$ cat config.mk
export PLATFORM = ihp-sg13g2
export DESIGN_NAME = li_expander_flat
export DESIGN_NICKNAME = d
export VERILOG_FILES = /design/src/rtl/li_expander_if.sv /design/src/rtl/li_expander.sv /design/src/flat_wrapper.sv
export SDC_FILE = /design/constraint.sdc
export NUM_CORES = 1
export LEC_CHECK = 0
export ABC_CLOCK_PERIOD_IN_PS = 2150
export BUFFER_PORTS_ARGS = -buffer_cell sg13g2_buf_2
export CAP_MARGIN = 20
export CORE_MARGIN = 24
export CORE_UTILIZATION = 53
export DETAILED_ROUTE_END_ITERATION = 12
export PLACE_DENSITY = 0.82
export SETUP_SLACK_MARGIN = 0.4
export SLEW_MARGIN = 10
export SYNTH_ARGS = -nofsm -noshare
export SYNTH_HDL_FRONTEND = slang
export SYNTH_SLANG_ARGS = --single-unit
$ cat constraint.sdc
create_clock -name clk -period 2.15 [get_ports clk]
set_clock_uncertainty 0.15 [all_clocks]
set_input_delay 0 -clock clk [delete_from_list [all_inputs] [get_ports clk]]
set_output_delay 0 -clock clk [all_outputs]
set_load 0.02 [all_outputs]
$ cat src/rtl/li_expander_if.sv
// Handshake bundle for the li expander: request side, instruction side and word counter.
// slave is the expander's view; master is the front end / consumer's view.
interface li_expander_if #(
  parameter int unsigned CNT_W = 16
);
  logic             in_valid;
  logic             in_ready;
  logic [4:0]       in_rt;
  logic [31:0]      in_value;
  logic             out_valid;
  logic             out_ready;
  logic [31:0]      out_instr;
  logic             out_last;
  logic [CNT_W-1:0] instr_count;

  modport master (
    output in_valid, in_rt, in_value, out_ready,
    input  in_ready, out_valid, out_instr, out_last, instr_count
  );

  modport slave (
    input  in_valid, in_rt, in_value, out_ready,
    output in_ready, out_valid, out_instr, out_last, instr_count
  );
endinterface

$ cat src/rtl/li_expander.sv
// Expands "li rt, value" into LUI and/or ORI instruction words, one word per output handshake.
// A new request is only taken in IDLE, so back-to-back requests see one idle bubble.
module li_expander #(
  parameter bit          OPTIMIZE = 1'b1,
  parameter int unsigned CNT_W    = 16
) (
  input  logic         clk,
  input  logic         rst,
  li_expander_if.slave bus
);

  typedef enum logic [1:0] {StIdle, StEmitLui, StEmitOri} state_e;

  localparam logic [5:0] OpLui = 6'h0F;
  localparam logic [5:0] OpOri = 6'h0D;

  state_e           r_state;
  logic [4:0]       r_rt;
  logic [15:0]      r_lo;
  logic [31:0]      r_instr;
  logic             r_last;
  logic             r_valid;
  logic [CNT_W-1:0] r_count;

  logic [15:0] w_hi;
  logic [15:0] w_lo;
  logic        w_hs;

  assign w_hi = bus.in_value[31:16];
  assign w_lo = bus.in_value[15:0];
  assign w_hs = r_valid & bus.out_ready;

  always_ff @(posedge clk or posedge rst) begin
    if (rst) begin
      r_state <= StIdle;
      r_rt    <= 5'd0;
      r_lo    <= 16'h0;
      r_instr <= 32'h0;
      r_last  <= 1'b0;
      r_valid <= 1'b0;
      r_count <= '0;
    end else begin
      if (w_hs) r_count <= r_count + CNT_W'(1);
      unique case (r_state)
        StIdle: begin
          if (bus.in_valid) begin
            r_rt    <= bus.in_rt;
            r_lo    <= w_lo;
            r_valid <= 1'b1;
            // A zero upper half (including value==0) becomes a lone ORI from $0.
            if (OPTIMIZE && (w_hi == 16'h0)) begin
              r_state <= StEmitOri;
              r_instr <= {OpOri, 5'd0, bus.in_rt, w_lo};
              r_last  <= 1'b1;
            end else begin
              r_state <= StEmitLui;
              r_instr <= {OpLui, 5'd0, bus.in_rt, w_hi};
              r_last  <= OPTIMIZE && (w_lo == 16'h0);
            end
          end
        end
        StEmitLui, StEmitOri: begin
          if (bus.out_ready) begin
            if (r_last) begin
              r_state <= StIdle;
              r_valid <= 1'b0;
              r_last  <= 1'b0;
            end else begin
              r_state <= StEmitOri;
              r_instr <= {OpOri, r_rt, r_rt, r_lo};
              r_last  <= 1'b1;
            end
          end
        end
        default: r_state <= StIdle;
      endcase
    end
  end

  assign bus.in_ready    = (r_state == StIdle);
  assign bus.out_valid   = r_valid;
  assign bus.out_instr   = r_instr;
  assign bus.out_last    = r_last;
  assign bus.instr_count = r_count;

endmodule

$ cat src/flat_wrapper.sv
// flat-port wrapper written by rule: the top's interface ports become plain ports
module li_expander_flat 
#(
  parameter bit          OPTIMIZE = 1'b1,
  parameter int unsigned CNT_W    = 16
)
  (clk, rst, bus_in_valid, bus_in_rt, bus_in_value, bus_out_ready, bus_in_ready, bus_out_valid, bus_out_instr, bus_out_last, bus_instr_count);
  li_expander_if #(.CNT_W(CNT_W)) bus_i ();
  input  logic clk;
  input  logic rst;
  input wire logic [$bits(bus_i.in_valid)-1:0] bus_in_valid;
  input wire logic [$bits(bus_i.in_rt)-1:0] bus_in_rt;
  input wire logic [$bits(bus_i.in_value)-1:0] bus_in_value;
  input wire logic [$bits(bus_i.out_ready)-1:0] bus_out_ready;
  output wire logic [$bits(bus_i.in_ready)-1:0] bus_in_ready;
  output wire logic [$bits(bus_i.out_valid)-1:0] bus_out_valid;
  output wire logic [$bits(bus_i.out_instr)-1:0] bus_out_instr;
  output wire logic [$bits(bus_i.out_last)-1:0] bus_out_last;
  output wire logic [$bits(bus_i.instr_count)-1:0] bus_instr_count;
  assign bus_i.in_valid = bus_in_valid;
  assign bus_i.in_rt = bus_in_rt;
  assign bus_i.in_value = bus_in_value;
  assign bus_i.out_ready = bus_out_ready;
  assign bus_in_ready = bus_i.in_ready;
  assign bus_out_valid = bus_i.out_valid;
  assign bus_out_instr = bus_i.out_instr;
  assign bus_out_last = bus_i.out_last;
  assign bus_instr_count = bus_i.instr_count;
  li_expander #(.OPTIMIZE(OPTIMIZE), .CNT_W(CNT_W)) u_core (.clk(clk), .rst(rst), .bus(bus_i));
endmodule
==> results of run 1 <==
## area by class of cell
cell class	count	area [um^2]
flip-flops and latches	69	3380
fillers	399	2410
multi-input cells	196	2140
repair buffers	167	1780
clock buffers	17	392
clock inverters	11	59.9
inverters	11	59.9
tie cells	2	14.5
## placed cells by master, fill, tap and decap left out
master and n:
dfrbpq_1 69, buf_4 1, xnor2_1 13, nor2_1 2, nor4_1 9, mux2_1 22, nor3_1 3, nor2_2 1
nand2b_1 4, o21ai_1 3, nand4_1 20, inv_1 22, nand2_1 52, tielo 2, and4_1 3, or2_1 1
a21o_1 3, buf_1 31, and2_1 2, buf_2 92, nand3_1 21, dlygate4sd3_1 44, xor2_1 4, a22oi_1 14
buf_8 16, nand3b_1 16, nor2b_1 3
## final timing paths
kind                                       startpoint  slack [ps]                          to  cells past startpoint
setup / recovery                    u_core.r_state[1]         500     u_core.bus.out_instr[4]                      7
hold / removal                           bus_in_rt[3]          80              u_core.r_rt[3]                      3
setup reg to reg                    u_core.r_state[1]         500     u_core.bus.out_instr[4]                      7
hold reg to reg            u_core.bus.instr_count[15]         130  u_core.bus.instr_count[15]                      1
max in group asynchronous                         rst         990    u_core.bus.out_instr[10]                      6
min in group asynchronous                         rst         360   u_core.bus.instr_count[5]                      4
## metal layers
metal	track usage	up-vias	share of wire
Metal4	0.00116	2	0.015
Metal3	0.128	55	0.45
Metal1	-	1440	-
Metal5	0	-	0.00044
Metal2	0.198	1324	0.53
## timing repair
item                                   in CTS  in global routing
hold buffers                               44                  0
endpoints found under the hold margin      70                  0
gates resized for setup                     0                  3
setup endpoints to repair                   0                  1
setup buffers                               0                  1
## worst max-delay path, cell delays in order, from the launching register on
cell and delay [ps]:
dfrbpq_1 190, buf_2 130, nor2_1 60, a22oi_1 160
buf_2 180, nand3b_1 110, nand4_1 140, dlygate4sd3_1 420
## registers in the layout, indices dropped and copies added (netlist names)
register and count:
u_core.r_lo 16, u_core.bus.out_instr 28, u_core.bus.out_valid 1, u_core.r_rt 5, u_core.bus.out_last 1, u_core.bus.instr_count 16, u_core.r_state 2
## through the flow
stage	setup slack (ps)	power, mW	instance area [um^2]	hold WS, ps
floorplan	588	3.62	5790	-35.3
global placement	656	4.07	6640	49.7
detailed placement	608	4.12	6640	48.8
CTS	441	5.15	7810	69.8
global route	430	5.42	7820	66.9
finish	497	5.16	7820	82.3
## kinds of logic after synthesis
kind of cell | after synthesis | share of synthesized area
and+or+nand+nor | 137 | 0.220
xor gates and xnor gates | 17 | 0.0427
AOI/OAI and AO/OA | 20 | 0.0375
muxes | 22 | 0.0690
other | 1 | 0.00125
DFF | 69 | 0.584
buffers and inverters | 33 | 0.0458
## report_power, final
part	total, mW	switching (mW)	internal (mW)
Combinational	1.52	0.793	0.727
Sequential	2.71	0.229	2.48
Clock	0.931	0.356	0.575
Total	5.16	1.38	3.79
==> flow_summary.rst, run 1 <==
.. list-table::
   :header-rows: 1

   * - Metric
     - Value
   * - Clk Latency, worst-skew pair
     - 330 ps
   * - Most frequent cells after synthesis
     - dfrbpq_1, nand2_1, mux2_1
   * - Die Outline Area
     - 23300 um^2
   * - Leakage dissipation
     - 218 nW
   * - Total number of vias
     - 2821
   * - Pwr per Cell Area
     - 660 nW/um^2
   * - Slew at the pin with the worst max-slew slack
     - 284 ps
   * - Critical path data required time
     - 2210 ps
   * - Count of endpoints failing setup in the final report
     - 0
   * - RD Place Congestion
     - 0.552
   * - Final core area utilization
     - 0.764
   * - Outcome
     - complete, but fails checks
   * - Post-synthesis instance area
     - 5790 um^2
   * - Ys flop type
     - dfrbpq_1
   * - Failing checks
     - fanout limit
   * - Clk pin slew, worst setup/hold paths
     - 30 ps
   * - Final sum of negative setup slack
     - 0 ps
   * - DRC Markers
     - 0
   * - Hold Fails Final Rpt
     - 0
   * - Leftover overflow at the end of global routing
     - 0
   * - Share of post-route cells with drive strength above 1
     - 0.233
   * - I/O pin cnt
     - 92
   * - Startpoint types
     - flop
   * - Worst Path Max Fanout
     - 8
   * - Pins over their fanout limit
     - 1
   * - Routed length per instance
     - 28.6 um
   * - Final antenna diode count
     - 0
   * - Crit end category
     - flop
   * - Initial cell density of the core
     - 0.565
   * - Yosys synthesis warning count
     - 1
   * - Clock Sinks
     - 69
   * - Largest cells by area after synthesis
     - dfrbpq_1, mux2_1, nand2_1
   * - Count of H-tree levels built during CTS
     - 4
   * - Sequential fraction of the synthesis area
     - 0.584
   * - Cell at the root of the clock tree
     - buf_4
   * - Fraction of the cycle the final worst path needs
     - 0.769
   * - Total of buffers placed on input and output ports
     - 89
   * - Most frequent cell after synthesis
     - dfrbpq_1
   * - Yosys top cell by area
     - dfrbpq_1
   * - Post-route minimum period
     - 1650 ps
   * - Fraction of synthesized cell area taken by the top area cell type
     - 0.584
   * - Placed Instances
     - 400
   * - Number of placement rows
     - 26
   * - Category of the critical setup timing path
     - flop to flop
   * - TritonCTS clock tree
     - built
   * - WL Metal2
     - 7.18 mm
   * - Max-slew violation count
     - 0
   * - Via count of the first global-routing pass
     - 3000
   * - Number of DRC markers after the initial detailed-route iteration
     - 158
   * - Post-DP HPWL
     - 9.49 mm
   * - Total core area
     - 10200 um^2
   * - Die outline width
     - 152 um
   * - All-layer global routing usage
     - 0.0799
   * - Unique cell type count in the Yosys netlist
     - 25
   * - Worst max-slew margin expressed relative to the limit
     - 0.887
   * - Antenna Violating Nets Remaining
     - 0
   * - Unrepaired setup endpoints after global routing
     - false
   * - Fmax
     - 0.605 GHz
   * - Synthesis-to-layout area growth
     - 35.2%
   * - Crit path DAT
     - 1720 ps
   * - Antenna violations before repair
     - 0
   * - Maximum vdd drop
     - 6.30 mV
   * - # nets final
     - 505
   * - Synthesized instance count
     - 299
   * - Hold crit path type
     - primary input to flop
   * - Synthesized area divided by synthesized cell count
     - 19.4 um^2
   * - Tap cell instance count
     - 0
   * - Synth Register Bits
     - 69
   * - Die height
     - 152 um
   * - TritonCTS Buffers
     - 17
   * - Number of buffers on the longest clock path
     - 2
   * - Max_cap viols
     - 0
   * - Global-route wire length before repair
     - 20.7 mm
   * - Post-Layout Cell Count
     - 473
   * - Routed length on Metal4
     - 206 um
   * - Detail-routed via count per cell
     - 5.96
   * - Iteration count of the initial detailed-routing pass
     - 4
   * - Total Metal3 wirelength after detailed routing
     - 6.13 mm
   * - Maximum number of pins on one net before global-route repair
     - 17
   * - WL final
     - 13.5 mm
(Power assumes the default switching activity.)
==> run 2, diff against run 1 <==
ABC_CLOCK_PERIOD_IN_PS = 1600   (was 2150)
clock period = 1.6 ns   (was 2.15 ns; I/O delays follow)
==> run 2 against run 1 <==
Effect of this change:
- the run still ends with fanout limit unresolved
- cell area increased by 6.5%
- clock power increased by 39%
- fmax increased by 32%
- utilization increased by 4.9 points
- count of clock-buffer cells in the layout increased by 4
- non-clock buffer count increased by 28
- sequential cell count unchanged
- register-to-register slack got worse by 150 ps
- hold slack got worse by 20 ps
- highest routed layer is now Metal4
==> flow_summary.rst, run 2 (synthesis gave the netlist of run 1 again) <==
.. list-table::
   :header-rows: 1

   * - Metric
     - Value
   * - Die Outline Area
     - 23300 um^2 (unchanged)
   * - WL final
     - 14.9 mm (was 13.5 mm)
   * - Pins over their fanout limit
     - 1 (unchanged)
   * - Initial cell density of the core
     - 0.565 (unchanged)
   * - Final antenna diode count
     - 0 (unchanged)
   * - Count of H-tree levels built during CTS
     - 4 (unchanged)
   * - DRC Markers
     - 0 (unchanged)
   * - Die outline width
     - 152 um (unchanged)
   * - Leading cell type in the layout, fill and taps excluded
     - buf_2 (unchanged)
   * - Setup slack after layout
     - 346 ps (was 497 ps)
   * - RD Place Congestion
     - 0.528 (was 0.552)
   * - Clock Sinks
     - 69 (unchanged)
   * - Share of post-route cells with drive strength above 1
     - 0.309 (was 0.233)
   * - Count of buffer and inverter cells on the critical path
     - 3 (unchanged)
   * - CP peak stage delay
     - 210 ps (was 420 ps)
   * - Final sum of negative setup slack
     - 0 ps (unchanged)
   * - Setup crit start
     - u_core.r_state[0] (was u_core.r_state[1])
   * - Antenna violations before repair
     - 0 (unchanged)
   * - Area taken by flip-flops and latches
     - 3390 um^2 (was 3380 um^2)
   * - Maximum number of pins on one net before global-route repair
     - 17 (unchanged)
   * - Unrepaired setup endpoints after global routing
     - true (was false)
   * - Crit end category
     - flop (unchanged)
   * - Critical path data required time
     - 1650 ps (was 2210 ps)
   * - Synthesis-to-layout area growth
     - 43.9% (was 35.2%)
   * - Number of DRC markers after the initial detailed-route iteration
     - 239 (was 158)
   * - Detail-routed via count per cell
     - 6.15 (was 5.96)
   * - Leakage dissipation
     - 200 nW (was 218 nW)
   * - TritonCTS Buffers
     - 17 (unchanged)
   * - Iteration count of the initial detailed-routing pass
     - 4 (unchanged)
   * - Antenna Violating Nets Remaining
     - 0 (unchanged)
   * - Global-route wire length before repair
     - 20.8 mm (was 20.7 mm)
   * - Clk pin slew, worst setup/hold paths
     - 40 ps (was 30 ps)
   * - All-layer global routing usage
     - 0.0807 (was 0.0799)
   * - Routed length per instance
     - 29.5 um (was 28.6 um)
   * - Cell class contributing the biggest share of worst-path delay
     - buffers and inverters (unchanged)
   * - Crit path DAT
     - 1300 ps (was 1720 ps)
   * - Leftover overflow at the end of global routing
     - 0 (unchanged)
   * - Failing checks
     - fanout limit (unchanged)
   * - Total area of multi-input combinational cells
     - 2230 um^2 (was 2140 um^2)
   * - Setup Slack @ Placement
     - 197 ps (was 608 ps)
   * - Reg-to-reg critical path startpoint
     - u_core.r_state[0] (was u_core.r_state[1])
   * - Clk Latency, worst-skew pair
     - 340 ps (was 330 ps)
   * - Category of the critical setup timing path
     - flop to flop (unchanged)
   * - Start point of the worst hold path
     - bus_in_value[31] (was bus_in_rt[3])
   * - Max_cap viols
     - 0 (unchanged)
   * - Slowest library cell on the worst path
     - dfrbpq_2 (was dlygate4sd3_1)
   * - I/O pin cnt
     - 92 (unchanged)
   * - Fraction of the cycle the final worst path needs
     - 0.784 (was 0.769)
   * - Placement-stage cell area
     - 6770 um^2 (was 6640 um^2)
   * - Number of buffers on the longest clock path
     - 2 (unchanged)
   * - Via count of the first global-routing pass
     - 2976 (was 3000)
   * - TritonCTS clock tree
     - built (unchanged)
   * - Hold Fails Final Rpt
     - 0 (unchanged)
   * - Max-slew violation count
     - 0 (unchanged)
   * - Worst max-slew margin expressed relative to the limit
     - 0.892 (was 0.887)
   * - Ordered list of cells on the worst path
     - xor2_1, a22oi_1, buf_8, buf_1, buf_1, nand3b_1, nand4_1 (was buf_2, nor2_1, a22oi_1, buf_2, nand3b_1, nand4_1, dlygate4sd3_1)
   * - Flip-flop count of the largest register after layout
     - 28 (unchanged)
   * - Fill cell count
     - 350 (was 399)
   * - Post-route minimum period
     - 1250 ps (was 1650 ps)
   * - Startpoint types
     - flop (unchanged)
   * - Worst Path Max Fanout
     - 7 (was 8)
   * - Post-DP HPWL
     - 9.70 mm (was 9.49 mm)
   * - Fmax
     - 0.798 GHz (was 0.605 GHz)
   * - Cell at the root of the clock tree
     - buf_4 (unchanged)
   * - # nets final
     - 533 (was 505)
   * - Total number of vias
     - 3106 (was 2821)
   * - Outcome
     - complete, but fails checks (unchanged)
   * - Tap cell instance count
     - 0 (unchanged)
   * - Count of endpoints failing setup in the final report
     - 0 (unchanged)
   * - Hold crit path type
     - primary input to flop (unchanged)
   * - Slew at the pin with the worst max-slew slack
     - 271 ps (was 284 ps)
   * - Total core area
     - 10200 um^2 (unchanged)
   * - Die height
     - 152 um (unchanged)
   * - Pwr per Cell Area
     - 891 nW/um^2 (was 660 nW/um^2)
   * - Commonest cells after routing, fill and taps aside
     - buf_2, dfrbpq_1, nand2_1, buf_1, dlygate4sd3_1 (was buf_2, dfrbpq_1, nand2_1, dlygate4sd3_1, buf_1)
   * - Most frequent cell on the critical path
     - buf_1 (was buf_2)
   * - Total of buffers placed on input and output ports
     - 89 (unchanged)
   * - Maximum vdd drop
     - 9.59 mV (was 6.30 mV)
   * - Number of placement rows
     - 26 (unchanged)
   * - Area of all placed cells without fillers
     - 8330 um^2 (was 7820 um^2)
-- run 2: cell count changes in the layout (fill, tap and decap cells not counted), sizes merged --
cell and delta:
buf +36, dlygate4sd3 -4
-- run 2: worst register-to-register path: stages, from the launching register on --
cell and delay (ps):
dfrbpq_2 210, xor2_1 120, a22oi_1 180, buf_8 140, buf_1 80, buf_1 60
nand3b_1 90, nand4_1 90
-- run 2: final cells by class --
cell class / instances / area share
clock buffers: 21 / 0.0505
clock inverters: 11 / 0.00719
inverters: 11 / 0.00741
multi-input cells: 196 / 0.268
flip-flops and latches: 69 / 0.407
tie cells: 2 / 0.00174
repair buffers: 195 / 0.259
-- run 2: worst paths after layout --
check	to	slack (ps)	cells past startpoint
max	u_core.bus.out_instr[12]	350	7
min in group asynchronous	u_core.r_lo[15]	180	3
max in group asynchronous	u_core.bus.instr_count[1]	660	5
max reg2reg	u_core.bus.out_instr[12]	350	7
min reg2reg	u_core.bus.instr_count[15]	130	1
min	u_core.bus.out_instr[2]	60	6
-- run 2: report_power, final --
part	total (mW)	switching (mW)	internal, mW
clock	1.29	0.490	0.802
combinational	2.48	1.22	1.26
sequential	3.65	0.308	3.35
total	7.42	2.02	5.41
-- run 2: layer usage --
layer   part of all wire  wire length, um  global-route usage
Metal2              0.55             8240               0.223
Metal3              0.35             5220               0.106
Metal4             0.096             1430             0.00906
Metal5                 0                0                   0
-- run 2: metrics by stage --
step	instances	utilization	total power, mW	hold slack, ps
3_3_place_gp	408	0.661	5.58	42.1
2_1_floorplan	300	-	4.97	-35.2
5_1_grt	505	0.814	7.79	44.1
3_5_place_dp	408	0.661	5.64	48.6
6_report	505	0.814	7.42	61.9
4_1_cts	482	0.775	7.04	-272
-- run 2: repair_timing --
action	CTS	global route
endpoints found under the setup margin	44	45
pin swaps	3	13
endpoints found under the hold margin	71	2
resized for setup	13	34
hold buffers	38	2
setup buffers	4	21
